File: config.mk
export PLATFORM = asap7
export DESIGN_NAME = adder_arbiter
export DESIGN_NICKNAME = d
export VERILOG_FILES = /design/src/rtl/adder_arbiter.sv
export SDC_FILE = /design/constraint.sdc
export NUM_CORES = 1
export LEC_CHECK = 0
export BUFFER_PORTS_ARGS = -buffer_cell BUFx2_ASAP7_75t_R
export CAP_MARGIN = 10
export CORE_ASPECT_RATIO = 1.75
export CORE_MARGIN = 3
export CORE_UTILIZATION = 53
export CORNER = TC
export CTS_CLUSTER_DIAMETER = 15
export DETAILED_ROUTE_END_ITERATION = 12
export GPL_ROUTABILITY_DRIVEN = 0
export PLACE_DENSITY_LB_ADDON = 0.08
export SETUP_SLACK_MARGIN = 50.0
export SKIP_LAST_GASP = 1
export SLEW_MARGIN = 20
export SYNTH_ARGS = -nofsm -noshare
export SYNTH_HDL_FRONTEND = slang
export SYNTH_SLANG_ARGS = --single-unit
export TNS_END_PERCENT = 100
File: constraint.sdc
# times in ps, capacitances in fF
create_clock -name CLK -period 710 [get_ports CLK]
set_clock_uncertainty 10 [all_clocks]
set_input_delay 142 -clock CLK [delete_from_list [all_inputs] [get_ports CLK]]
set_output_delay 142 -clock CLK [all_outputs]
set_load 1 [all_outputs]
File: src/rtl/adder_arbiter.sv
// Round-robin arbiter that shares a single W-bit adder among NREQ requesters.
// Define ADDER_ARB_SAT_EN to get a two's-complement saturated sum instead of a wrapped one.

module NBitAdder #(
  parameter int W = 16
) (
  input  logic [W-1:0] a,
  input  logic [W-1:0] b,
  output logic [W-1:0] sum
);
  assign sum = a + b;
endmodule

module adder_arbiter #(
  parameter int W    = 16,
  parameter int NREQ = 4
) (
  input  logic                     CLK,
  input  logic                     RST,
  input  logic [NREQ-1:0]          req,
  input  logic [NREQ*W-1:0]        ip1_bus,
  input  logic [NREQ*W-1:0]        ip2_bus,
  output logic [NREQ-1:0]          gnt,
  output logic [W-1:0]             res,
  output logic [$clog2(NREQ)-1:0]  res_id,
  output logic                     res_valid,
  input  logic                     res_ready,
  output logic                     busy
);
  localparam int IW = $clog2(NREQ);

  typedef enum logic [1:0] {
    IDLE = 2'd0,
    EXEC = 2'd1,
    HOLD = 2'd2
  } state_t;

  state_t          state;
  logic [IW-1:0]   last_winner;
  logic [IW-1:0]   cur_id;
  logic [W-1:0]    op_a;
  logic [W-1:0]    op_b;
  logic [W-1:0]    sum;
  logic [W-1:0]    sum_final;
  logic [IW-1:0]   pick;
  logic            grant_en;
  logic            grant;
  logic [W-1:0]    sel_a;
  logic [W-1:0]    sel_b;

  // Round-robin search starting one past the previous winner; NREQ is a power of two so the wrap is free.
  function automatic logic [IW-1:0] rr_pick(input logic [NREQ-1:0] r, input logic [IW-1:0] last);
    logic [IW-1:0] idx;
    logic [IW-1:0] cand;
    logic          found;
    idx   = last;
    found = 1'b0;
    for (int i = 1; i <= NREQ; i++) begin
      cand = last + IW'(i);
      if (!found && r[cand]) begin
        idx   = cand;
        found = 1'b1;
      end else begin
        idx   = idx;
      end
    end
    return idx;
  endfunction

`ifdef ADDER_ARB_SAT_EN
  function automatic logic [W-1:0] sat_sum(input logic [W-1:0] a, input logic [W-1:0] b,
                                           input logic [W-1:0] s);
    logic [W-1:0] result;
    if ((a[W-1] == b[W-1]) && (s[W-1] != a[W-1])) begin
      result = a[W-1] ? {1'b1, {(W-1){1'b0}}} : {1'b0, {(W-1){1'b1}}};
    end else begin
      result = s;
    end
    return result;
  endfunction
`endif

  NBitAdder #(.W(W)) u_adder (
    .a   (op_a),
    .b   (op_b),
    .sum (sum)
  );

`ifdef ADDER_ARB_SAT_EN
  assign sum_final = sat_sum(op_a, op_b, sum);
`else
  assign sum_final = sum;
`endif

  // Grant window: IDLE, or HOLD when the consumer takes the current result this cycle.
  always_comb begin
    pick     = rr_pick(req, last_winner);
    grant_en = 1'b0;
    case (state)
      IDLE:    grant_en = 1'b1;
      HOLD:    grant_en = res_ready;
      EXEC:    grant_en = 1'b0;
      default: grant_en = 1'b0;
    endcase
    grant = grant_en && (|req) && !RST;
    if (grant) begin
      gnt = {{(NREQ-1){1'b0}}, 1'b1} << pick;
    end else begin
      gnt = {NREQ{1'b0}};
    end
    sel_a = ip1_bus[pick*W +: W];
    sel_b = ip2_bus[pick*W +: W];
  end

  // Main FSM: capture the winner's operands on grant, register the sum one cycle later, hold until taken.
  always_ff @(posedge CLK or posedge RST) begin
    if (RST) begin
      state       <= IDLE;
      last_winner <= IW'(NREQ - 1);
      cur_id      <= {IW{1'b0}};
      op_a        <= {W{1'b0}};
      op_b        <= {W{1'b0}};
      res         <= {W{1'b0}};
      res_id      <= {IW{1'b0}};
      res_valid   <= 1'b0;
      busy        <= 1'b0;
    end else begin
      case (state)
        IDLE: begin
          if (grant) begin
            op_a        <= sel_a;
            op_b        <= sel_b;
            cur_id      <= pick;
            last_winner <= pick;
            state       <= EXEC;
            busy        <= 1'b1;
          end else begin
            state <= IDLE;
            busy  <= 1'b0;
          end
        end
        EXEC: begin
          res       <= sum_final;
          res_id    <= cur_id;
          res_valid <= 1'b1;
          state     <= HOLD;
          busy      <= 1'b1;
        end
        HOLD: begin
          if (res_ready) begin
            res_valid <= 1'b0;
            if (grant) begin
              op_a        <= sel_a;
              op_b        <= sel_b;
              cur_id      <= pick;
              last_winner <= pick;
              state       <= EXEC;
              busy        <= 1'b1;
            end else begin
              state <= IDLE;
              busy  <= 1'b0;
            end
          end else begin
            state <= HOLD;
            busy  <= 1'b1;
          end
        end
        default: begin
          state     <= IDLE;
          res_valid <= 1'b0;
          busy      <= 1'b0;
        end
      endcase
    end
  end
endmodule

# Yosys cells after proc, flatten, opt, wreduce, memory -nomap -nowiden
# Index checks and enable logic that the tools add are counted.
# W data, S select, Z words.
# word_totals
out_inout_bits,24
inputBits,135
ff_bits,58
# classes
bitwise,1
order_cmp,4
muxes,37
shifts,3
add_sub_neg,4
n_reduce_logical,14
eq_ne,3
# op_table
cell,n
$shiftx A64 B7 Y16,2
$mux W16,4
$pmux W16 S2,2
$mux W2,9
$add A16 B16 Y16,1
$lt A2 B3 Y1 const B,4
$mux W1,11
$bmux W1 S2,4
$pmux W2 S2,2
$pmux W1 S3,2
$pmux W2 S3,1
$logic_and A1 B1 Y1,5
$add A2 B2 Y2 const B,2
$logic_not A1 Y1,4
$mux W4,1
$reduce_and A2 Y1,2
$reduce_or A4 Y1,1
$shl A1 B2 Y4 const A,1
$add A2 B1 Y2 const B,1
$eq A2 B1 Y1 const B,1
$eq A2 B2 Y1 const B,1
$logic_not A2 Y1,1
$ne A2 B2 Y1 const B,1
$pmux W1 S2,1
2 further kinds,2

# Depth between registers and ports, before layout
# depth
ltp_word,17
depth_mapped,8
depth_no_buf,8

# Hierarchy
# From an unflattened synthesis, not the netlist that was laid out.
# hier_totals
hier_cells,509
area_unflattened_um2,69.853
# modules_own_cells
module,n_inst,area_per_inst_um2,cells_per_inst
adder_arbiter,1,57.037,405
NBitAdder,1,12.816,104

# Worst setup path after synthesis
# No wires, ideal clock.
# synth_timing
path_kind,in2out
from,input port RST
to,output port gnt[0]
path_buffers,2
t_arrival_ps,515.3
path_stages,7
required_ps,558.0
setup_slack_ps,42.7
path_cell_list,INVx1 -> AND3x2 -> OAI21x1 -> BUFx6f -> NOR3x2 -> BUFx6f -> AND3x1
# synth_via
elab_chain_len,3
# synth_rtl
item,line_no,source
"start, declared",19,"input logic RST,"
$logic_not A1 Y1 (no line),-,
$logic_and A1 B1 Y1,105,grant = grant_en && (|req) && !RST;
$mux W4,106,if (grant) begin
"end, declared",23,"output logic [NREQ-1:0] gnt,"
# No other way between the ends.

# Worst setup path in the final report
# layout_timing
from,register state[1]
to,output port gnt[1]
# layout_via
elab_chain_len,5
# layout_rtl
item,line_no,source
"start, declared",38,state_t state;
"start signal, assigned",118,state <= IDLE;
"start signal, assigned",135,state <= EXEC;
"start signal, assigned",138,state <= IDLE;
$eq A2 B2 Y1 or $logic_not A2 Y1 (tied branches),99,case (state)
$pmux W1 S2 (*),99,
$logic_and A1 B1 Y1 (*) (2 in series),105,
$mux W4 (*),106,
# Every way passes the cells marked *; elsewhere a longest branch is shown, timed or not.

==> results.ini <==
[setup_path]
crit_family = simple AND/OR/NAND/NOR gates
slowest_stage = DFFASRHQNx1
required_ps = 558
criticalPathCategory = reg2out
cp_cell_sequence = OAI21x1 -> NOR3x2 -> AND2x2 -> BUFx2
cp.arrival_ps = 429
cp_max_fo = 36
cp_num_buf_inv = 1
cp-start-kind = flop
cpPeakStageDelay_ps = 112
crit_path_end_kind = output port

[sta]
fin_crit_ps = 580.5
final.setup.tns_ps = 0
rsz0062_at_grt = no
fin_ws_ps = 129.5
worst_slew_pin_slew_ps = 179.9
slew_headroom_pct = 43.78
finalCritPeriodShare_pct = 81.76
finalMaxSlewViolations = 0
fmax_mhz = 1723
hold_viol = 0
setup_violations = 0

[grt]
grt_overflow = 0
grt_max_degree = 59
grt_pass1_wl_um = 2741
track_usage_pct = 7.080
grt_pass1_vias = 5187

[worst_hold_path]
hold_class = reg2reg

[synthesis]
ys_ff_latch = 58
synth_area_leader_cell = DFFASRHQNx1
synth_fa_ha_area_share_pct = 1.895
yosys.area_share.xor_xnor_pct = 6.060
synth_top_area_share_pct = 33.23
synth_area_um2 = 66.16
synth-simple-area-share_pct = 20.27
synth_comb_area_leader = compound AO/OA/AOI/OAI gates
syn_area_per_cell_um2 = 0.1323
async_flop_share_pct = 100.0
yosysMostFrequentCell = AO21x1
netlist_top_cells_area = DFFASRHQNx1, AO21x1, AND3x1
ys_warn_count = 1
syn_inst = 500
ys_seq_area_share_pct = 33.23
ys_top_cells_by_count = AO21x1, AND3x1, DFFASRHQNx1, INVx1, AO222x2
ys.flop_type = DFFASRHQNx1
synth_cell_type_count = 41
synth-compound-area-share_pct = 29.15

[clocking]
htreeDepth = 3
cts_hold_buf = 0
cts_resized = 0
clk_pin_slew_ps = 24
clk_latency_ps = 64
cts_tree = built
cts_setup_buffers = 0
clockBufferDepth = 2
clock-sinks = 58
cts-buffers-inserted = 9
clockRootBuffer = BUFx4

[die]
dieArea_um2 = 300.2
io_pins = 159
coreArea_um2 = 119.8
row_count = 53
start_util_pct = 55.24
die_h_um = 20.78
die_x_um = 14.45

[run_status]
status = completed

[routing]
ant_nets = 0
detail_route.wl_per_cell_um = 2.219
vias = 5389
drtPass1Iterations = 6
drc = 0
wl_um = 1786
drtIter0Drc = 173
avgViaCountPerCell = 6.694

[final_layout]
drive_gt1_share_pct = 44.92
diodes = 0
register_area_um2 = 21.99
fillers = 738
multi_input_area_um2 = 37.97
final_nets = 830
synthToLayoutAreaGrowth_pct = 23.53
final_cells = 805

[placed_design]
dp_slack_ps = 137.4
dp_hpwl_um = 1537
io_buffers = 158
numPlacedInstances = 789

[power_and_ir_drop]
irDropWorstVdd_v = 0.002188
p_leak_nw = 55.20
cellPowerDensity_nw_per_um2 = 9251

[run]
drv_cap = 0

routing by layer:
layer	wire, µm	track usage [%]
M6	0	0
M2	467	10.69
M3	760	12.54
M4	373	7.706
M7	0	0
M5	184	4.644
stage by stage:
stage | util [%] | hold slack (ps) | cell area [µm²] | power (W)
detailed placement | 66.93 | 51.39 | 80.16 | 0.0006910
CTS | 68.24 | 50.67 | 81.74 | 0.0007593
floorplan | - | 48.34 | 68.67 | 0.0006413
global placement | 66.93 | 50.81 | 80.16 | 0.0006847
global route | 68.24 | 52.44 | 81.74 | 0.0007881
finish | 68.24 | 50.92 | 81.74 | 0.0007561
worst paths after layout:
path                                       startpoint                    endpoint  slack (ps)  depth (start not counted)
setup reg to reg           last_winner[0]$_DFFE_PP1P_        op_b[12]$_DFFE_PP0P_         303                          7
hold reg to reg                 cur_id[1]$_DFFE_PP0P_       cur_id[1]$_DFFE_PP0P_          51                          1
hold / removal                  cur_id[1]$_DFFE_PP0P_       cur_id[1]$_DFFE_PP0P_          51                          1
setup / recovery                   state[1]$_DFF_PP0_                      gnt[1]         129                          4
max in group asynchronous                         RST  last_winner[1]$_DFFE_PP1P_         487                          3
min in group asynchronous                         RST              busy$_DFF_PP0_         115                          3
registers in the layout (all words and copies together), names as in the netlist:
register     flops
cur_id           2
op_b            16
state            2
res_id           2
op_a            16
res             16
res_valid        1
last_winner      2
busy             1
placed cells by master, fill, tap and decap left out, types with 17 or more instances in the layout:
master       count
DFFASRHQNx1     58
AND3x1          75
BUFx2          158
AO21x1          78
NAND2x1         21
OA21x2          24
INVx1           57
AO222x2         32
XOR2x2          17
TIEHIx1         58
area by class of cell:
type,instances,share of cell area [%]
Multi-Input combinational cell,345,46.45
Sequential cell,58,26.90
Tap cell,106,3.782
Inverter,59,3.211
Tie cell,58,3.104
Clock inverter,7,0.8027
Timing Repair Buffer,163,14.63
Clock buffer,9,1.124
power breakdown:
part	leakage (nW)	internal (W)	switching, W
registers	10.1	0.000160	0.0000509
logic	43.2	0.000263	0.000213
clock network	1.87	0.0000280	0.0000417
cells by family (layout without fill, tap and decap cells):
group	count (synthesis)	count (layout)
other	1	58
AOI/OAI and AO/OA	166	166
and+or+nand+nor	145	145
DFF	58	58
adders and majority gates	9	9
buffers and inverters	96	238
xor gates and xnor gates	25	25
Note: power is estimated with default switching activity, not from simulation.
